This run uses the ASAP7 PDK with modified .lib files. The gates' delay, capacitance and power values were changed, so the results differ from those of the original ASAP7. The other PDK files (.lef, .gds, wire RC) are unchanged.

--- src/rtl/turn_sequencer.sv ---
// turn_sequencer: game-move controller for a two-player board game.
// Alternates turns between the triangle and circle players and takes one
// (x,y) submission per turn. It range-checks the coordinate, reads the board
// cell and writes the mover's mark only if the cell is empty. When both
// players have placed MOVES_PER_PLAYER pieces it declares game over.
//
// Ports:
//   clk, reset          system clock, synchronous active-high reset
//   x_in, y_in          coordinate from the input handler
//   coord_valid         level; a rising edge submits a move
//   mem_addr            board cell address (y*BOARD_SIZE + x)
//   mem_rd_en           board read strobe; mem_rd_data valid one cycle later
//   mem_rd_data         cell content, 00 = empty
//   mem_wr_en           board write strobe
//   mem_wr_data         mark to write: 01 = triangle, 10 = circle
//   turn                0 = triangle to move, 1 = circle to move
//   move_accepted       one-cycle pulse on a successful placement
//   move_rejected       one-cycle pulse on a refused move
//   reject_code         01 = out of range, 10 = occupied (00 when not rejecting)
//   tri_count           triangles placed
//   cir_count           circles placed
//   busy                move in progress
//   game_over           all pieces placed
module turn_sequencer #(
  parameter int unsigned BOARD_SIZE       = 10,
  parameter int unsigned ADDR_W           = 7,
  parameter int unsigned MOVES_PER_PLAYER = 8
) (
  input  logic              clk,
  input  logic              reset,
  input  logic [3:0]        x_in,
  input  logic [3:0]        y_in,
  input  logic              coord_valid,
  output logic [ADDR_W-1:0] mem_addr,
  output logic              mem_rd_en,
  input  logic [1:0]        mem_rd_data,
  output logic              mem_wr_en,
  output logic [1:0]        mem_wr_data,
  output logic              turn,
  output logic              move_accepted,
  output logic              move_rejected,
  output logic [1:0]        reject_code,
  output logic [3:0]        tri_count,
  output logic [3:0]        cir_count,
  output logic              busy,
  output logic              game_over
);

  localparam int unsigned CNT_W = 4;

  typedef enum logic [2:0] {
    S_WAIT,
    S_READ,
    S_CHECK,
    S_WRITE,
    S_REJECT,
    S_DONE
  } state_t;

  state_t            state, state_next;
  logic              coord_valid_d;
  logic              submit;
  logic [1:0]        code_next;
  logic [ADDR_W-1:0] addr_next;
  logic              turn_next;
  logic [CNT_W-1:0]  tri_next, cir_next;

  assign submit = coord_valid & ~coord_valid_d;

  // Next-state, move bookkeeping and reject classification
  always_comb begin
    state_next = state;
    code_next  = 2'b00;
    addr_next  = mem_addr;
    turn_next  = turn;
    tri_next   = tri_count;
    cir_next   = cir_count;
    case (state)
      S_WAIT: begin
        if (submit) begin
          if (32'(x_in) >= BOARD_SIZE || 32'(y_in) >= BOARD_SIZE) begin
            state_next = S_REJECT;
            code_next  = 2'b01;
          end else begin
            state_next = S_READ;
            addr_next  = ADDR_W'(y_in) * ADDR_W'(BOARD_SIZE) + ADDR_W'(x_in);
          end
        end
      end
      S_READ: state_next = S_CHECK;
      S_CHECK: begin
        if (mem_rd_data != 2'b00) begin
          state_next = S_REJECT;
          code_next  = 2'b10;
        end else begin
          state_next = S_WRITE;
        end
      end
      S_WRITE: begin
        turn_next = ~turn;
        if (turn) cir_next = cir_count + CNT_W'(1);
        else      tri_next = tri_count + CNT_W'(1);
        if (tri_next == CNT_W'(MOVES_PER_PLAYER) && cir_next == CNT_W'(MOVES_PER_PLAYER))
          state_next = S_DONE;
        else
          state_next = S_WAIT;
      end
      S_REJECT: state_next = S_WAIT;
      S_DONE:   state_next = S_DONE;
      default:  state_next = S_WAIT;
    endcase
  end

  // State, counters and outputs; outputs are registered from the next state
  // so each one is high exactly while the FSM sits in the matching state.
  always_ff @(posedge clk) begin
    if (reset) begin
      state         <= S_WAIT;
      coord_valid_d <= 1'b0;
      turn          <= 1'b0;
      tri_count     <= '0;
      cir_count     <= '0;
      mem_addr      <= '0;
      mem_rd_en     <= 1'b0;
      mem_wr_en     <= 1'b0;
      mem_wr_data   <= 2'b00;
      move_accepted <= 1'b0;
      move_rejected <= 1'b0;
      reject_code   <= 2'b00;
      busy          <= 1'b0;
      game_over     <= 1'b0;
    end else begin
      state         <= state_next;
      coord_valid_d <= coord_valid;
      turn          <= turn_next;
      tri_count     <= tri_next;
      cir_count     <= cir_next;
      mem_addr      <= addr_next;
      mem_rd_en     <= (state_next == S_READ);
      mem_wr_en     <= (state_next == S_WRITE);
      mem_wr_data   <= (state_next == S_WRITE) ? (turn ? 2'b10 : 2'b01) : 2'b00;
      move_accepted <= (state_next == S_WRITE);
      move_rejected <= (state_next == S_REJECT);
      reject_code   <= code_next;
      busy          <= (state_next != S_WAIT) && (state_next != S_DONE);
      game_over     <= (state_next == S_DONE);
    end
  end

endmodule

--- config.mk ---
export PLATFORM = asap7
export DESIGN_NAME = turn_sequencer
export DESIGN_NICKNAME = d
export VERILOG_FILES = /design/src/rtl/turn_sequencer.sv
export SDC_FILE = /design/constraint.sdc
export NUM_CORES = 1
export LEC_CHECK = 0
export BUFFER_PORTS_ARGS = -buffer_cell BUFx3_ASAP7_75t_R
export CELL_PAD_IN_SITES_DETAIL_PLACEMENT = 0
export CELL_PAD_IN_SITES_GLOBAL_PLACEMENT = 1
export CORE_UTILIZATION = 38
export CORNER = TC
export DETAILED_ROUTE_END_ITERATION = 6
export PLACE_DENSITY_LB_ADDON = 0.1
export RECOVER_POWER = 25
export SETUP_SLACK_MARGIN = 10.0
export SLEW_MARGIN = 20
export SYNTH_ARGS = -nofsm -noshare
export SYNTH_HDL_FRONTEND = slang
export SYNTH_SLANG_ARGS = --single-unit
export TC_NLDM_LIB_FILES = /design/modified/asap7sc7p5t_AO_RVT_TT_nldm_211120.lib /design/modified/asap7sc7p5t_INVBUF_RVT_TT_nldm_220122.lib /design/modified/asap7sc7p5t_OA_RVT_TT_nldm_211120.lib /design/modified/asap7sc7p5t_SIMPLE_RVT_TT_nldm_211120.lib /design/modified/asap7sc7p5t_SEQ_RVT_TT_nldm_220123.lib
--- constraint.sdc ---
# times in ps, capacitances in fF
create_clock -name clk -period 210 [get_ports clk]
set_input_delay 42 -clock clk [delete_from_list [all_inputs] [get_ports clk]]
set_output_delay 42 -clock clk [all_outputs]
set_load 1 [all_outputs]
--- asap7_excerpts/config.mk ---
# Excerpt of asap7/config.mk
# The design's config.mk overrides what is set with ?=.
export DONT_USE_CELLS          = *x1p*_ASAP7* *xp*_ASAP7*
export DONT_USE_CELLS          += SDF* ICG*
export MIN_ROUTING_LAYER       ?= M2
export MIN_CLK_ROUTING_LAYER   ?= M4
export MAX_ROUTING_LAYER       ?= M7
--- asap7_excerpts/tech.lef ---
# Excerpt of asap7/lef/asap7_tech_1x_201209.lef
LAYER M1
  TYPE ROUTING ;
  DIRECTION VERTICAL ;
  PITCH 0.036 ;
  WIDTH 0.018 ;
END M1
LAYER M2
  TYPE ROUTING ;
  DIRECTION HORIZONTAL ;
  WIDTH 0.018 ;
  PITCH 0.045 0.036 ;
END M2
LAYER M3
  TYPE ROUTING ;
  DIRECTION VERTICAL ;
  PITCH 0.036 ;
  WIDTH 0.018 ;
END M3
LAYER M4
  TYPE ROUTING ;
  DIRECTION HORIZONTAL ;
  PITCH 0.048 ;
  WIDTH 0.024 ;
END M4
LAYER M5
  TYPE ROUTING ;
  DIRECTION VERTICAL ;
  PITCH 0.048 ;
  WIDTH 0.024 ;
END M5
LAYER M6
  TYPE ROUTING ;
  DIRECTION HORIZONTAL ;
  PITCH 0.064 ;
  WIDTH 0.032 ;
END M6
LAYER M7
  TYPE ROUTING ;
  DIRECTION VERTICAL ;
  PITCH 0.064 ;
  WIDTH 0.032 ;
  TYPE ROUTING ;
  DIRECTION VERTICAL ;
END M7
# Excerpt of asap7/lef/asap7sc7p5t_28_R_1x_220121a.lef
SITE asap7sc7p5t
  CLASS CORE ;
  SIZE 0.054 BY 0.270 ;
END asap7sc7p5t
--- asap7_excerpts/setRC.tcl ---
# Excerpt of asap7/setRC.tcl
# kohm/um and fF/um, for estimates until the routed wires are extracted.
set_layer_rc -layer M2 -resistance 4.62311E-02 -capacitance 1.84542E-01
set_layer_rc -layer M3 -resistance 3.63251E-02 -capacitance 1.53955E-01
set_layer_rc -layer M4 -resistance 2.03083E-02 -capacitance 1.89434E-01
set_layer_rc -layer M5 -resistance 1.93005E-02 -capacitance 1.71593E-01
set_layer_rc -layer M6 -resistance 1.18619E-02 -capacitance 1.76146E-01
set_layer_rc -layer M7 -resistance 1.25311E-02 -capacitance 1.47030E-01
set_wire_rc -signal -resistance 3.23151E-02 -capacitance 1.73323E-01
set_wire_rc -clock -resistance 5.13971E-02 -capacitance 1.44549E-01
--- asap7_excerpts/modified/cells.lib ---
/* modified .lib: these are not the original PDK's values */
/* Excerpt of the modified library that the flow read. Cells: for some kinds of gate, the type with
   the most instances after synthesis of the first run. Some cells of the worst setup path after
   layout of the first run are included. Some of that path's arcs have their delay table, with only
   the index points near the path's slews and loads. Of an arc's conditions, only those that set its
   delay on the path are kept. The other tables are samples, cut to their first index points. Units
   and nominal conditions, the same in each file, are given once. Everything else is left out. */
/* /design/modified/asap7sc7p5t_AO_RVT_TT_nldm_211120.lib (modified) */
library (asap7sc7p5t_AO_RVT_TT_nldm_211120) {
  delay_model : table_lookup;
  capacitive_load_unit (1,ff);
  leakage_power_unit : "1pW";
  time_unit : "1ps";
  voltage_unit : "1V";
  nom_voltage : 0.7;
  lu_table_template (delay_template_7x7_x1) {
    variable_1 : input_net_transition;
    variable_2 : total_output_net_capacitance;
  }
  cell (AO21x1_ASAP7_75t_R) {
    area : 0.08748;
    leakage_power () {
      value : 75.2265;
    }
    pin (Y) {
      direction : output;
      function : "(A1 * A2) + (B)";
      max_capacitance : 46.08;
      timing () {
        related_pin : "A1";
        timing_sense : positive_unate;
        timing_type : combinational;
        cell_rise (delay_template_7x7_x1) {
          index_1 ("5, 10");
          index_2 ("0.72, 1.44, 2.88");
          values ( \
            "11.4434, 13.6894, 17.7707", \
            "12.2038, 14.4487, 18.5263" \
          );
        }
      }
    }
    pin (A1) {
      direction : input;
      capacitance : 0.683911;
    }
    pin (A2) {
      direction : input;
      capacitance : 0.701125;
    }
    pin (B) {
      direction : input;
      capacitance : 0.702007;
    }
  }
}
/* /design/modified/asap7sc7p5t_INVBUF_RVT_TT_nldm_220122.lib (modified) */
library (asap7sc7p5t_INVBUF_RVT_TT_nldm_211120) {
  lu_table_template (delay_template_7x7_x1) {
    variable_1 : input_net_transition;
    variable_2 : total_output_net_capacitance;
  }
  power_lut_template (power_template_7x7_x1) {
    variable_1 : input_transition_time;
    variable_2 : total_output_net_capacitance;
  }
  cell (BUFx2_ASAP7_75t_R) {
    area : 0.0729;
    leakage_power () {
      value : 50.4776;
    }
    pin (Y) {
      direction : output;
      function : "A";
      max_capacitance : 92.16;
      timing () {
        related_pin : "A";
        timing_sense : positive_unate;
        timing_type : combinational;
        cell_rise (delay_template_7x7_x1) {
          index_1 ("5, 10, 20");
          index_2 ("1.44, 2.88, 5.76");
          values ( \
            "13.7113, 16.3958, 21.2332", \
            "15.1506, 17.7786, 22.7047", \
            "17.7662, 20.412, 25.2281" \
          );
        }
      }
    }
    pin (A) {
      direction : input;
      capacitance : 0.587707;
    }
  }
  cell (INVx1_ASAP7_75t_R) {
    area : 0.04374;
    leakage_power () {
      value : 33.2532;
    }
    pin (Y) {
      direction : output;
      function : "!A";
      max_capacitance : 46.08;
      timing () {
        related_pin : "A";
        timing_sense : negative_unate;
        timing_type : combinational;
        cell_rise (delay_template_7x7_x1) {
          index_1 ("5, 10, 20");
          index_2 ("0.72, 1.44, 2.88");
          values ( \
            "4.00615, 5.70792, 9.03379", \
            "5.04563, 6.73722, 10.0415", \
            "6.72406, 8.85579, 12.2755" \
          );
        }
      }
      internal_power () {
        related_pin : "A";
        rise_power (power_template_7x7_x1) {
          index_1 ("5, 10, 20");
          index_2 ("0.72, 1.44");
          values ( \
            "0.100908, 0.103548", \
            "0.0964767, 0.0989675", \
            "0.0949229, 0.0964975" \
          );
        }
      }
    }
    pin (A) {
      direction : input;
      capacitance : 0.582732;
    }
  }
}
/* /design/modified/asap7sc7p5t_OA_RVT_TT_nldm_211120.lib (modified) */
library (asap7sc7p5t_OA_RVT_TT_nldm_211120) {
  lu_table_template (delay_template_7x7_x1) {
    variable_1 : input_net_transition;
    variable_2 : total_output_net_capacitance;
  }
  cell (OA211x2_ASAP7_75t_R) {
    area : 0.11664;
    leakage_power () {
      value : 104.574;
    }
    pin (Y) {
      direction : output;
      function : "(A1 * B * C) + (A2 * B * C)";
      max_capacitance : 92.16;
      timing () {
        related_pin : "A1";
        timing_sense : positive_unate;
        timing_type : combinational;
        cell_rise (delay_template_7x7_x1) {
          index_1 ("5, 10, 20");
          index_2 ("1.44, 2.88");
          values ( \
            "12.7641, 14.7955", \
            "13.4478, 15.4816", \
            "14.9495, 16.976" \
          );
        }
      }
    }
    pin (A1) {
      direction : input;
      capacitance : 0.527139;
    }
    pin (A2) {
      direction : input;
      capacitance : 0.558261;
    }
    pin (B) {
      direction : input;
      capacitance : 0.425317;
    }
    pin (C) {
      direction : input;
      capacitance : 0.43681;
    }
  }
}
/* /design/modified/asap7sc7p5t_SIMPLE_RVT_TT_nldm_211120.lib (modified) */
library (asap7sc7p5t_SIMPLE_RVT_TT_nldm_211120) {
  lu_table_template (delay_template_7x7_x1) {
    variable_1 : input_net_transition;
    variable_2 : total_output_net_capacitance;
  }
  power_lut_template (power_template_7x7_x1) {
    variable_1 : input_transition_time;
    variable_2 : total_output_net_capacitance;
  }
  cell (AND3x1_ASAP7_75t_R) {
    area : 0.08748;
    leakage_power () {
      value : 47.3572;
    }
    pin (Y) {
      direction : output;
      function : "(A * B * C)";
      max_capacitance : 46.08;
    }
    pin (A) {
      direction : input;
      capacitance : 0.589755;
    }
    pin (B) {
      direction : input;
      capacitance : 0.553015;
    }
    pin (C) {
      direction : input;
      capacitance : 0.55229;
    }
  }
  cell (AND4x1_ASAP7_75t_R) {
    area : 0.10206;
    pin (Y) {
      direction : output;
      function : "(A * B * C * D)";
      max_capacitance : 46.08;
      timing () {
        related_pin : "C";
        timing_sense : positive_unate;
        timing_type : combinational;
        cell_rise (delay_template_7x7_x1) {
          index_1 ("5, 10, 20, 40");
          index_2 ("0.72, 1.44, 2.88");
          values ( \
            "25.3367, 28.9574, 35.0281", \
            "26.2296, 29.8393, 35.9131", \
            "27.8164, 31.424, 37.4917", \
            "30.724, 34.3654, 40.4642" \
          );
        }
      }
    }
    pin (A) {
      direction : input;
      capacitance : 0.59462;
    }
    pin (B) {
      direction : input;
      capacitance : 0.552521;
    }
    pin (C) {
      direction : input;
      capacitance : 0.549304;
    }
    pin (D) {
      direction : input;
      capacitance : 0.567779;
    }
  }
  cell (FAx1_ASAP7_75t_R) {
    area : 0.20412;
    leakage_power () {
      value : 76.388;
    }
    pin (CON) {
      direction : output;
      function : "(!A * !B) + (!A * !CI) + (!B * !CI)";
      max_capacitance : 46.08;
      timing () {
        related_pin : "A";
        timing_sense : negative_unate;
        timing_type : combinational;
        cell_rise (delay_template_7x7_x1) {
          index_1 ("5, 10, 20");
          index_2 ("0.72, 1.44");
          values ( \
            "13.6005, 17.5902", \
            "14.7334, 18.7611", \
            "16.7605, 20.7832" \
          );
        }
      }
    }
    pin (SN) {
      direction : output;
      function : "(A * B * !CI) + (A * !B * CI) + (!A * B * CI) + (!A * !B * !CI)";
      max_capacitance : 46.08;
    }
    pin (A) {
      direction : input;
      capacitance : 1.93658;
    }
    pin (B) {
      direction : input;
      capacitance : 2.11651;
    }
    pin (CI) {
      direction : input;
      capacitance : 1.58413;
    }
  }
  cell (NAND2x1_ASAP7_75t_R) {
    area : 0.08748;
    leakage_power () {
      value : 58.3907;
    }
    pin (Y) {
      direction : output;
      function : "(!A) + (!B)";
      max_capacitance : 46.08;
      timing () {
        related_pin : "A";
        timing_sense : negative_unate;
        timing_type : combinational;
        cell_rise (delay_template_7x7_x1) {
          index_1 ("5, 10, 20");
          index_2 ("0.72, 1.44, 2.88");
          values ( \
            "7.36774, 9.47232, 13.5772", \
            "8.58567, 10.7593, 14.8505", \
            "11.183, 13.3157, 17.4576" \
          );
        }
      }
    }
    pin (A) {
      direction : input;
      capacitance : 0.841656;
    }
    pin (B) {
      direction : input;
      capacitance : 0.841781;
    }
  }
  cell (NOR2x1_ASAP7_75t_R) {
    area : 0.08748;
    leakage_power () {
      value : 33.6457;
    }
    pin (Y) {
      direction : output;
      function : "(!A * !B)";
      max_capacitance : 46.08;
      timing () {
        related_pin : "A";
        timing_sense : negative_unate;
        timing_type : combinational;
        cell_rise (delay_template_7x7_x1) {
          index_1 ("5, 10");
          index_2 ("0.72, 1.44");
          values ( \
            "4.84299, 6.30702", \
            "5.62759, 7.10318" \
          );
        }
      }
    }
    pin (A) {
      direction : input;
      capacitance : 1.17159;
    }
    pin (B) {
      direction : input;
      capacitance : 1.1901;
    }
  }
  cell (OR2x2_ASAP7_75t_R) {
    area : 0.08748;
    pin (Y) {
      direction : output;
      function : "(A) + (B)";
      max_capacitance : 92.16;
      timing () {
        related_pin : "A";
        timing_sense : positive_unate;
        timing_type : combinational;
        cell_rise (delay_template_7x7_x1) {
          index_1 ("10, 20, 40");
          index_2 ("1.44, 2.88");
          values ( \
            "11.8739, 13.8599", \
            "13.8468, 15.8071", \
            "17.3074, 19.2899" \
          );
        }
      }
    }
    pin (A) {
      direction : input;
      capacitance : 0.557389;
    }
    pin (B) {
      direction : input;
      capacitance : 0.57284;
    }
  }
  cell (OR3x1_ASAP7_75t_R) {
    area : 0.08748;
    leakage_power () {
      value : 54.3326;
    }
    pin (Y) {
      direction : output;
      function : "(A) + (B) + (C)";
      max_capacitance : 46.08;
    }
    pin (A) {
      direction : input;
      capacitance : 0.65066;
    }
    pin (B) {
      direction : input;
      capacitance : 0.608368;
    }
    pin (C) {
      direction : input;
      capacitance : 0.608683;
    }
  }
  cell (OR4x1_ASAP7_75t_R) {
    area : 0.10206;
    pin (Y) {
      direction : output;
      function : "(A) + (B) + (C) + (D)";
      max_capacitance : 46.08;
      timing () {
        related_pin : "A";
        timing_sense : positive_unate;
        timing_type : combinational;
        cell_fall (delay_template_7x7_x1) {
          index_1 ("40, 80, 160");
          index_2 ("0.72, 1.44");
          values ( \
            "23.5522, 25.9011", \
            "28.6188, 31.0326", \
            "36.1667, 38.7292" \
          );
        }
      }
    }
    pin (A) {
      direction : input;
      capacitance : 0.655793;
    }
    pin (B) {
      direction : input;
      capacitance : 0.60704;
    }
    pin (C) {
      direction : input;
      capacitance : 0.602555;
    }
    pin (D) {
      direction : input;
      capacitance : 0.623955;
    }
  }
  cell (XNOR2x2_ASAP7_75t_R) {
    area : 0.16038;
    leakage_power () {
      value : 96.9802;
    }
    pin (Y) {
      direction : output;
      function : "(A * B) + (!A * !B)";
      max_capacitance : 92.16;
      timing () {
        related_pin : "B";
        timing_sense : negative_unate;
        timing_type : combinational;
        when : "!A";
        cell_rise (delay_template_7x7_x1) {
          index_1 ("5, 10, 20");
          index_2 ("1.44, 2.88");
          values ( \
            "14.1005, 15.7517", \
            "14.8687, 16.5089", \
            "16.3611, 18.0137" \
          );
        }
      }
      internal_power () {
        related_pin : "B";
        when : "!A";
        rise_power (power_template_7x7_x1) {
          index_1 ("5, 10");
          index_2 ("1.44, 2.88");
          values ( \
            "0.597423, 0.606985", \
            "0.592593, 0.601759" \
          );
        }
      }
    }
    pin (A) {
      direction : input;
      capacitance : 1.19637;
    }
    pin (B) {
      direction : input;
      capacitance : 1.15663;
    }
  }
}
/* /design/modified/asap7sc7p5t_SEQ_RVT_TT_nldm_220123.lib (modified) */
library (asap7sc7p5t_SEQ_RVT_TT_nldm_220123) {
  lu_table_template (delay_template_7x7) {
    variable_1 : input_net_transition;
    variable_2 : total_output_net_capacitance;
  }
  power_lut_template (passive_power_template_7x1) {
    variable_1 : input_transition_time;
  }
  cell (DFFHQNx1_ASAP7_75t_R) {
    area : 0.2916;
    leakage_power () {
      value : 98.7869;
    }
    pin (QN) {
      direction : output;
      function : "IQN";
      max_capacitance : 46.08;
      timing () {
        related_pin : "CLK";
        timing_sense : non_unate;
        timing_type : rising_edge;
        cell_fall (delay_template_7x7) {
          index_1 ("20, 40, 80");
          index_2 ("2.88, 5.76, 11.52");
          values ( \
            "36.454, 43.5389, 55.3001", \
            "39.6618, 46.748, 58.5179", \
            "44.0742, 51.1647, 62.9297" \
          );
        }
      }
    }
    pin (CLK) {
      direction : input;
      capacitance : 0.43201;
      internal_power () {
        when : "(!D * !QN)";
        fall_power (passive_power_template_7x1) {
          index_1 ("5, 10, 20");
          values ( \
            "0.464808, 0.462028, 0.45725" \
          );
        }
      }
    }
    pin (D) {
      direction : input;
      capacitance : 0.508528;
    }
    ff (IQN,IQNN) {
      clocked_on : "CLK";
      next_state : "!D";
    }
  }
}
Results with the modified .lib:
## Yosys cells after proc, flatten, opt, wreduce, memory -nomap -nowiden

Index checks and enable logic that the tools add are counted.

- $mul: 1
- Reduce and logical (&&, ||, !) cells: 8
- Bitwise gates (word level): 5
- Muxes and demuxes: 14
- $lt $le $gt $ge: 2
- $add $sub $neg: 3
- Eq/ne operators: 11

Operator list:

| operator | count |
|---|---|
| $mux W4 | 4 |
| $pmux W3 S5 | 1 |
| $mux W3 | 4 |
| $eq A3 B2 Y1 const B | 3 |
| $eq A3 B3 Y1 const B | 3 |
| $add A4 B1 Y4 const B | 2 |
| $eq A4 B4 Y1 const B | 2 |
| $ge A4 B4 Y1 const B | 2 |
| $add A7 B4 Y7 | 1 |
| $eq A3 B1 Y1 const B | 2 |
| $mul A4 B3 Y6 const B | 1 |
| $mux W2 | 2 |
| $not A1 Y1 | 4 |
| $pmux W2 S2 | 1 |
| $logic_not A3 Y1 | 1 |
| $ne A3 B3 Y1 const B | 1 |
| $reduce_and A3 Y1 | 1 |
| $reduce_bool A3 Y1 | 1 |
| $logic_and A1 B1 Y1 | 2 |
| $mux W1 | 2 |
| $reduce_bool A2 Y1 | 1 |
| $reduce_or A2 Y1 | 1 |
| $and A1 B1 Y1 | 1 |
| $logic_or A1 B1 Y1 | 1 |

- Input port bits: 13
- Logic and storage cells: 57
- Output and inout bits: 26
- Register bits after elaboration: 29

## Depth between registers and ports, before layout

Gate-level depths: netlist of the first run.

- Word-level depth: 10
- Gate-level depth with buffers: 10

## Worst setup path after synthesis of the first run

Ideal clock, no wire load.

- Path kind: in2reg
- From: in y_in[0]
- To: reg mem_addr[5]
- Path slack: -6.1 ps
- Stages on the path: 10
- Buffers on the path: 1
- Data arrival time: 213.3 ps
- Cell sequence: BUFx2 -> AND2x2 -> FAx1 -> INVx1 -> FAx1 -> INVx1 -> AO21x1 -> AO21x1 -> AO222x2 -> AO21x1

- Cells in the longest elaborated chain, start to end: 4
- Elaborated cells between the ends (all ways): 6

Ends and longest elaborated chain:

| item | line | text |
|---|---|---|
| start, declared | 32 | `input logic [3:0] y_in,` |
| parallel branches: the longest is 4 deep, another holds $add A7 B4 Y7 | - |  |
| end signal, assigned | 138 | `mem_addr <= addr_next;` |
| end, declared | 34 | `output logic [ADDR_W-1:0] mem_addr,` |

Parallel ways; which one is timed is not known.
A chain may end at the register's enable or synchronous reset.

## Worst setup path in the final report of the first run

- From: reg turn
- To: reg game_over

- Cells in the longest elaborated chain, start to end: 7
- Elaborated cells between the ends (all ways): 10

Ends and longest elaborated chain:

| item | line | text |
|---|---|---|
| start, declared | 39 | `output logic turn,` |
| start signal, assigned | 135 | `turn <= turn_next;` |
| $mux W4 | 101 | `if (turn) cir_next = cir_count + CNT_W'(1);` |
| $mux W4 | 78 | `case (state)` |
| $eq A4 B4 Y1 | 103 | `if (tri_next == CNT_W'(MOVES_PER_PLAYER) && cir_next == CNT_W'(MOVES_PER_PLAYER))` |
| $logic_and A1 B1 Y1 * | 103 |  |
| $mux W3 * | 103 |  |
| $pmux W3 S5 * | 78 |  |
| $eq A3 B3 Y1 * | 146 | `game_over <= (state_next == S_DONE);` |
| end signal, assigned | 146 |  |
| end, declared | 46 | `output logic game_over` |

Every way passes the cells marked *; elsewhere a longest branch is shown, timed or not. The select of a mux whose other input is x is not followed.

## Cells and area after synthesis of the first run, for the excerpt's cell types

Instances and area:

| cell type | count | area of all instances (µm²) |
|---|---|---|
| INVx1 | 35 | 1.531 |
| DFFHQNx1 | 29 | 8.456 |
| NAND2x1 | 15 | 1.312 |
| XNOR2x2 | 10 | 1.604 |
| OA211x2 | 10 | 1.166 |
| BUFx2 | 9 | 0.656 |
| AND3x1 | 8 | 0.700 |
| AO21x1 | 6 | 0.525 |
| NOR2x1 | 6 | 0.525 |
| OR3x1 | 6 | 0.525 |
| AND4x1 | 5 | 0.510 |
| OR2x2 | 3 | 0.262 |
| FAx1 | 2 | 0.408 |
| OR4x1 | 1 | 0.102 |
| other types (17) | 30 | 3.893 |
| all cells | 175 | 22.176 |

## Worst setup path after layout of the first run, arc by arc

Extracted parasitics: loads include the wires, and delays are computed at the effective capacitance, not at the whole load.

- Path kind: reg2reg
- Clock arrival at the launching flip-flop: 38.2 ps

Arc by arc:

| cell type | timing arc | edge in and out | wire delay to the input (ps) | input slew (ps) | load capacitance (fF) | cell delay (ps) | output arrival (ps) |
|---|---|---|---|---|---|---|---|
| DFFHQNx1 | CLK to QN | rise to fall | 0.0 | 21.7 | 10.93 | 53.9 | 92.0 |
| OR4x1 | A to Y | fall to fall | 0.7 | 51.9 | 1.15 | 26.4 | 119.2 |
| XNOR2x2 | B to Y | fall to rise | 0.1 | 10.3 | 1.47 | 14.9 | 134.2 |
| AND4x1 | C to Y | rise to rise | 0.2 | 6.3 | 0.70 | 25.4 | 159.8 |
| AND4x1 | C to Y | rise to rise | 0.1 | 12.3 | 2.46 | 34.3 | 194.2 |
| OR2x2 | A to Y | rise to rise | 0.4 | 26.8 | 0.60 | 13.9 | 208.4 |

- Data arrival time: 208.5 ps
- Required time: 241.4 ps
- Path slack: 32.9 ps

Results with the modified .lib:
==> results.py, run 1 <==
metrics = {
    "run_status": {
        "status": "complete, no violations",
    },
    "cts": {
        "clock_latency_ps": 39,
        "clock-sinks": 29,
        "hold_buffers": 0,
        "cts.repair.resized": 0,
        "cts_setup_buffers": 0,
        "cts_root_buffer": "BUFx2",
        "cts_tree": "done",
        "clk_path_buf_depth": 2,
        "clk_pin_slew_ps": 22,
        "numCtsBuffers": 5,
        "htree_levels": 2,
    },
    "route": {
        "wl_um": 376,
        "drtIter0Drc": 18,
        "drtPass1Iterations": 2,
        "m4_length_um": 32,
        "vias": 1476,
        "drc": 0,
        "wl_m3_um": 181,
        "antenna_left": 0,
        "wl_per_cell_um": 1.41,
        "routed_via_density": 5.53,
        "wl_m2_um": 139,
    },
    "final_layout": {
        "multi_input_area_um2": 11.0,
        "drive_above_1_share": 0.432,
        "diodes": 0,
        "area_growth_pct": 20.8,
        "sequential_cell_area_um2": 8.46,
        "final_common_cell": "INVx1",
        "layout_common_cells": "INVx1, BUFx3, DFFHQNx1",
        "nets": 227,
        "nFillCells": 303,
    },
    "logic_synthesis": {
        "syn_inst": 175,
        "ys_types": 31,
        "synth_nets": 190,
        "seq_area_frac_synth": 0.381,
        "synth_seq_cells": 29,
        "synthArstFlopShare": 0,
        "yosys_warnings": 1,
        "synth_ff_type": "DFFHQNx1",
        "synthesis.area_um2": 22.2,
        "syn_area_per_cell_um2": 0.127,
    },
    "hold_path": {
        "hold_path_class": "in2reg",
    },
    "floorplanning": {
        "die_y_um": 9.64,
        "fp.dieW_um": 9.64,
        "num_io_pins": 39,
        "rows": 27,
        "coreArea_um2": 55.1,
        "initial_utilization": 0.402,
        "dieArea_um2": 92.9,
    },
    "sta": {
        "tns_ps": 0,
        "relSlewSlack": 0.732,
        "fin_crit_ps": 177,
        "hold_ws_ps": 13.8,
        "finalMaxSlewViolations": 0,
        "setup_viol": 0,
        "period_share": 0.843,
        "skew_ps": 2.93,
        "hold_violations": 0,
        "rsz0062_at_grt": "false",
        "fmax_mhz": 5650,
        "tightest_slew_ps": 85.9,
    },
    "placement": {
        "hpwl_um": 295,
        "port_buffers": 38,
        "gp_congestion": 0.497,
    },
    "critical_path": {
        "crit_required_ps": 241,
        "cpMaxStageDelayCell": "DFFHQNx1",
        "start_kind": "flop",
        "cp_cell_sequence": "OR4x1, XNOR2x2, AND4x1, AND4x1, OR2x2",
        "critical_path_class": "reg2reg",
        "cp_data_arrival_time_ps": 208,
        "cpPeakStageDelay_ps": 54,
        "worstSetupEndpointType": "flop",
        "path_max_fanout": 10,
        "crit_path_frequent_cell": "AND4x1",
    },
    "grt": {
        "grt_max_degree": 21,
        "grt_pass1_vias": 1461,
        "grt_pass1_wl_um": 617,
        "grtUsageTotal": 0.0535,
        "grt_overflow": 0,
    },
    "job": {
        "cap_violations": 0,
    },
    "pwr": {
        "irDropWorstVdd_mv": 3.09,
        "powerDensity_nw_per_um2": 11700,
        "p_leak_nw": 12.2,
    },
}
[sequential cells by signal, summed over array words and instances (netlist names)]
register,cells
game_over,1
busy,1
turn,1
state,3
cir_count,4
tri_count,4
coord_valid_d,1
reject_code,2
mem_addr,7
move_rejected,1
mem_rd_en,1
mem_wr_data,2
move_accepted,1
[per-layer routing]
layer / part of all wire / track usage / up-vias
M1: - / - / 623
M2: 0.37 / 0.105 / 769
M3: 0.48 / 0.104 / 60
M4: 0.085 / 0.0276 / 24
M5: 0.056 / 0.0260 / 0
M6: 0 / 0 / 0
M7: 0 / 0 / -
[power breakdown]
| part | internal, W | switching (W) |
|---|---|---|
| logic | 0.0000385 | 0.0000260 |
| clock network | 0.0000538 | 0.0000539 |
| registers | 0.000138 | 0.00000350 |
[synth_stat cells (2+ instances only)]
cell type	number	area, um^2
OR2x2	3	0.262
AO21x1	6	0.525
DFFHQNx1	29	8.46
FAx1	2	0.408
NAND2x1	15	1.31
XOR2x2	4	0.642
NOR2x1	6	0.525
OR3x1	6	0.525
OA211x2	10	1.17
BUFx2	9	0.656
XNOR2x2	10	1.60
BUFx6f	2	0.292
OAI21x1	4	0.467
AND2x2	6	0.525
AND4x1	5	0.510
INVx1	35	1.53
AND3x1	8	0.700
OA21x2	2	0.204
[final cells by class]
class,instances,share of cell area
repair buffers,42,0.132
clock inverters,2,0.00435
multi-input cells,98,0.410
clock buffers,6,0.0201
flip-flops and latches,29,0.316
inverters,36,0.0593
well taps,54,0.0588
[through the flow]
| stage | utilization | power, W | area [um^2] | instances | setup slack (ps) |
|---|---|---|---|---|---|
| final | 0.486 | 0.000314 | 26.8 | 267 | 32.9 |
| after detailed placement | 0.480 | 0.000214 | 26.4 | 259 | 10.0 |
| after global placement | 0.480 | 0.000214 | 26.4 | 259 | 12.7 |
| after CTS | 0.492 | 0.000320 | 27.1 | 267 | 32.5 |
| after floorplan | - | 0.000195 | 22.4 | 175 | 6.11 |
| after global routing | 0.486 | 0.000324 | 26.8 | 267 | 29.4 |
[worst max-delay path, delay by kind of cell (launching register included)]
| family | cells | cell delay [ps] |
|---|---|---|
| AND/OR/NAND/NOR | 4 | 100 |
| XOR/XNOR | 1 | 15 |
| flip-flops | 1 | 54 |
[final timing paths]
check               from           to  slack (ps)  cells past startpoint
max reg2reg         turn    game_over          33                      5
min reg2reg  mem_addr[6]  mem_addr[6]          40                      2
min                reset  mem_addr[4]          14                      2
max                 turn    game_over          33                      5
[cells by family after synthesis]
logic type | count (synthesis) | share of synthesized area
and+or+nand+nor | 56 | 0.243
buffers and inverters | 48 | 0.118
DFF | 29 | 0.381
AOI/OAI and AO/OA | 25 | 0.131
xor gates and xnor gates | 14 | 0.101
adders and majority gates | 3 | 0.0243
No activity file was read; power rests on OpenSTA's default activity.
==> run 2: changes to the inputs <==
==> constraint.sdc (replaced) <==
# times in ps, capacitances in fF
create_clock -name clk -period 150 [get_ports clk]
set_input_delay 30 -clock clk [delete_from_list [all_inputs] [get_ports clk]]
set_output_delay 30 -clock clk [all_outputs]
set_load 1 [all_outputs]
Results with the modified .lib:
==> run 2 against run 1 <==
The flow now finishes with violations (setup timing). Core utilization increased by 6.0 points. Die area did not move. Sequential share of layout area is 3.3 points lower.
==> results.py, run 2 (same netlist as run 1, synthesis figures left out) <==
metrics = {
    "run_status": {
        "status": "finished with violations",
        "failed_checks": "setup timing",
    },
    "route": {
        "drc": 0,
        "m4_length_um": 37,
        "drtPass1Iterations": 3,
        "wl_um": 410,
        "antenna_left": 0,
        "wl_m3_um": 218,
        "wl_per_cell_um": 1.40,
        "vias": 1592,
        "drtIter0Drc": 21,
        "routed_via_density": 5.45,
        "wl_m2_um": 137,
    },
    "floorplanning": {
        "die_y_um": 9.64,
        "dieArea_um2": 92.9,
        "fp.dieW_um": 9.64,
        "rows": 27,
        "coreArea_um2": 55.1,
        "num_io_pins": 39,
        "initial_utilization": 0.402,
    },
    "final_layout": {
        "layout_common_cells": "BUFx3, INVx1, DFFHQNx1",
        "reg_top3": "mem_addr: 7 flops, cir_count: 4 flops, tri_count: 4 flops",
        "largest-register": "mem_addr",
        "nets": 252,
        "area_growth_pct": 35.6,
        "drive_above_1_share": 0.525,
        "diodes": 0,
        "largest_reg_flops": 7,
        "final_common_cell": "BUFx3",
    },
    "sta": {
        "fmax_mhz": 6140,
        "setup_viol": 9,
        "fin_crit_ps": 163,
        "relSlewSlack": 0.823,
        "hold_ws_ps": 4.61,
        "skew_ps": 3.37,
        "period_share": 1.09,
        "rsz0062_at_grt": "true",
        "setup_slack_ps": -12.9,
        "finalMaxSlewViolations": 0,
        "hold_violations": 0,
        "tightest_slew_ps": 56.8,
    },
    "pwr": {
        "powerDensity_nw_per_um2": 15800,
        "p_leak_nw": 14.7,
        "p_int_w": 0.000351,
        "clockPowerShare": 0.352,
        "swShare": 0.260,
        "power.share.sequential": 0.417,
        "power_w": 0.000475,
        "p_comb_frac": 0.231,
        "irDropWorstVdd_mv": 2.82,
        "netSwitchingPower_w": 0.000123,
    },
    "hold_path": {
        "holdPathStages": 2,
        "hold_path_class": "in2reg",
    },
    "grt": {
        "grt_pass1_vias": 1568,
        "grt_pass1_wl_um": 672,
        "grtUsageTotal": 0.0584,
        "grt_overflow": 0,
        "grt_max_degree": 21,
    },
    "critical_path": {
        "critical_path_class": "reg2reg",
        "worstSetupEndpointType": "flop",
        "path_buf_inv": 0,
        "cpPeakStageDelay_ps": 45,
        "start_kind": "flop",
        "cp_cell_sequence": "OR4x1, XNOR2x2, AND4x1, AND4x2, OR2x2",
        "worstRegToRegCells": 5,
        "path_depth": 5,
        "path_delay_family": "simple AND/OR/NAND/NOR gates",
        "crit_required_ps": 182,
        "path_max_fanout": 6,
        "cp_data_arrival_time_ps": 195,
        "cpMaxStageDelayCell": "DFFHQNx2",
    },
    "cts": {
        "cts_root_buffer": "BUFx2",
        "cts_tree": "done",
        "htree_levels": 2,
        "clock_latency_ps": 40,
        "clock-sinks": 29,
        "numCtsBuffers": 5,
        "clk_pin_slew_ps": 23,
        "clk_path_buf_depth": 2,
    },
    "placement": {
        "hpwl_um": 319,
        "preCtsSetupSlack_ps": -40.1,
        "gp_congestion": 0.500,
        "port_buffers": 38,
    },
    "job": {
        "cap_violations": 0,
    },
}
## run 2: cell type report
| type | instances | area, um^2 |
|---|---|---|
| multi-input cells | 98 | 11.4 |
| repair buffers | 67 | 6.25 |
| clock inverters | 1 | 0.0437 |
| clock buffers | 7 | 0.656 |
| inverters | 36 | 1.63 |
| flip-flops and latches | 29 | 8.50 |
| well taps | 54 | 1.57 |
| fillers | 305 | 25.0 |
## run 2: power by group through the flow
stage                     Sequential, W  Clock, W  Combinational [W]
after global placement         0.000206         0           0.000101
after floorplan                0.000206         0          0.0000673
after CTS                      0.000198  0.000169           0.000108
after detailed placement       0.000206         0           0.000102
after global routing           0.000198  0.000176           0.000114
final                          0.000198  0.000167           0.000109
## run 2: timing repair
item                       in CTS  in global routing
setup buffers                   1                  6
pin swaps                      11                  2
setup endpoints to repair      16                 18
gates resized for setup        17                  6
cloned                          1                  0
hold buffers                    0                  0
hold endpoints to repair        0                  0
## run 2: path summary, 6_finish.rpt
path,end,from,slack (ps)
worst max-delay path,game_over,turn,-13
worst min-delay path,reject_code[1],mem_rd_data[1],5
worst max register to register,game_over,turn,-13
worst min register to register,mem_addr[6],mem_addr[6],41
## run 2: metal layers
metal  GRT usage  up-vias  share of wire
M7             0        -              0
M6             0        0              0
M5        0.0227        0          0.041
M4        0.0322       24          0.090
M3         0.123       75           0.53
M2         0.106      821           0.33
M1             -      672              -
## run 2: metrics by stage
step / util / instance area [um^2] / TNS (ps) / cells
final: 0.546 / 30.1 / -56.1 / 292
after global routing: 0.546 / 30.1 / -77.5 / 292
after CTS: 0.537 / 29.6 / -50.9 / 286
after detailed placement: 0.509 / 28.1 / -137 / 276
after global placement: 0.509 / 28.1 / -119 / 276
after floorplan: - / 22.4 / -103 / 175
==> run 3: changes to the inputs <==
--- a/config.mk
+++ b/config.mk
@@ -6,9 +6,10 @@
 export NUM_CORES = 1
 export LEC_CHECK = 0
 export BUFFER_PORTS_ARGS = -buffer_cell BUFx3_ASAP7_75t_R
+export CAP_MARGIN = 20
 export CELL_PAD_IN_SITES_DETAIL_PLACEMENT = 0
 export CELL_PAD_IN_SITES_GLOBAL_PLACEMENT = 1
-export CORE_UTILIZATION = 38
+export CORE_UTILIZATION = 42
 export CORNER = TC
 export DETAILED_ROUTE_END_ITERATION = 6
 export PLACE_DENSITY_LB_ADDON = 0.1
==> constraint.sdc (replaced) <==
# times in ps, capacitances in fF
create_clock -name clk -period 160 [get_ports clk]
set_input_delay 32 -clock clk [delete_from_list [all_inputs] [get_ports clk]]
set_output_delay 32 -clock clk [all_outputs]
set_load 1 [all_outputs]
Results with the modified .lib:
==> run 3 against run 2 <==
The flow still finishes with violations (setup timing). Die area fell by 7.6%. Highest routed layer unchanged. Largest cell class unchanged. Sequential share of layout area increased by 1.3 points. Clock skew fell by 0.33 ps.
==> results.py, run 3 (same netlist as run 1, synthesis figures left out) <==
metrics = {
    "run_status": {
        "status": "finished with violations",
        "failed_checks": "setup timing",
    },
    "floorplanning": {
        "initial_utilization": 0.437,
        "num_io_pins": 39,
        "dieArea_um2": 85.9,
        "coreArea_um2": 50.8,
        "die_y_um": 9.27,
        "rows": 26,
        "fp.dieW_um": 9.27,
    },
    "placement": {
        "preCtsSetupSlack_ps": -28.0,
        "dpl_cell_area_um2": 27.5,
        "gp_congestion": 0.524,
        "port_buffers": 38,
        "hpwl_um": 311,
    },
    "cts": {
        "clock_latency_ps": 39,
        "clock-sinks": 29,
        "cts_tree": "done",
        "hold_buffers": 0,
        "htree_levels": 2,
        "cts_root_buffer": "BUFx2",
        "numCtsBuffers": 5,
        "clk_path_buf_depth": 2,
        "clk_pin_slew_ps": 22,
    },
    "sta": {
        "relSlewSlack": 0.871,
        "period_share": 1.01,
        "setup_viol": 3,
        "fin_crit_ps": 162,
        "setup_slack_ps": -2.02,
        "finalMaxSlewViolations": 0,
        "hold_ws_ps": 7.07,
        "hold_violations": 0,
        "skew_ps": 3.04,
        "fmax_mhz": 6170,
        "rsz0062_at_grt": "true",
        "tightest_slew_ps": 41.4,
    },
    "route": {
        "drtIter0Drc": 27,
        "drtPass1Iterations": 2,
        "wl_per_cell_um": 1.39,
        "wl_m3_um": 187,
        "drc": 0,
        "vias": 1554,
        "m4_length_um": 33,
        "antenna_left": 0,
        "wl_um": 386,
        "routed_via_density": 5.59,
        "wl_m2_um": 147,
    },
    "final_layout": {
        "nets": 240,
        "diodes": 0,
        "largest_reg_flops": 7,
        "drive_above_1_share": 0.482,
        "sequential_cell_area_um2": 8.47,
        "final_common_cell": "BUFx3",
        "multi_input_area_um2": 11.3,
        "largest-register": "mem_addr",
        "reg_top3": "mem_addr: 7 flops, cir_count: 4 flops, tri_count: 4 flops",
        "fin_util": 0.563,
        "final_area_um2": 28.6,
        "area_growth_pct": 29.1,
        "nFillCells": 293,
        "layout_common_cells": "BUFx3, INVx1, DFFHQNx1",
    },
    "grt": {
        "grt_pass1_wl_um": 644,
        "grt_pass1_vias": 1506,
        "grt_max_degree": 21,
        "grt_overflow": 0,
        "grtUsageTotal": 0.0585,
    },
    "critical_path": {
        "crit_required_ps": 192,
        "path_max_fanout": 6,
        "start_kind": "flop",
        "cp_data_arrival_time_ps": 194,
        "crit_end": "game_over",
        "crit_start": "turn",
        "worstSetupEndpointType": "flop",
        "r2r_setup_slack_ps": -2,
        "critical_path_class": "reg2reg",
        "worstRegToRegCells": 5,
        "rr_endpoint": "game_over",
        "r2r-start": "turn",
    },
    "hold_path": {
        "hold_path_class": "in2reg",
    },
    "pwr": {
        "power_w": 0.000468,
        "irDropWorstVdd_mv": 4.84,
        "powerDensity_nw_per_um2": 16300,
        "p_leak_nw": 13.5,
    },
    "job": {
        "cap_violations": 0,
    },
}
run 3: metal layers:
| metal | track usage | vias to the layer above | part of all wire |
|---|---|---|---|
| M1 | - | 648 | - |
| M4 | 0.0326 | 20 | 0.085 |
| M2 | 0.111 | 818 | 0.38 |
| M5 | 0.0232 | 0 | 0.044 |
| M3 | 0.119 | 68 | 0.48 |
| M6 | 0 | 0 | 0 |
| M7 | 0 | - | 0 |
run 3: power by group:
group / leakage [nW] / internal, W / total (W) / switching (W)
logic: 10.3 / 0.0000587 / 0.0000961 / 0.0000373
clock network: 0.379 / 0.000115 / 0.000186 / 0.0000709
registers: 2.78 / 0.000182 / 0.000186 / 0.00000407
total: 13.5 / 0.000355 / 0.000468 / 0.000112
run 3: what timing repair did:
item	in CTS	in global routing
endpoints found under the hold margin	0	0
resized for setup	2	1
setup endpoints to repair	9	11
pin swaps	3	3
setup buffers	1	0
run 3: final cells by class:
type | count | share of cell area
flip-flops and latches | 29 | 0.296
multi-input cells | 98 | 0.394
clock buffers | 8 | 0.0301
inverters | 36 | 0.0555
well taps | 52 | 0.0530
repair buffers | 55 | 0.171
run 3: worst max-delay path, cell delays in order, from the launching register on:
cell	delay, ps
DFFHQNx2	44
OR4x1	23
XNOR2x2	15
AND4x1	25
AND4x1	34
OR2x2	13
run 3: metrics by stage:
stage                     setup TNS [ps]  instances
after floorplan                    -69.8        175
after global placement             -62.9        269
after detailed placement           -71.0        269
after CTS                          -4.86        278
after global routing               -17.3        278
final                              -4.21        278
run 3: how the worst min path moves through the flow:
stage	end	cells after the start	startpoint	slack, ps
floorplan	tri_count[0]	1	reset	29
global placement	mem_addr[6]	2	mem_addr[6]	41
detailed placement	mem_addr[6]	2	mem_addr[6]	41
CTS	reject_code[1]	2	mem_rd_data[1]	6
global route	reject_code[1]	2	mem_rd_data[1]	5
finish	reject_code[1]	2	mem_rd_data[1]	7
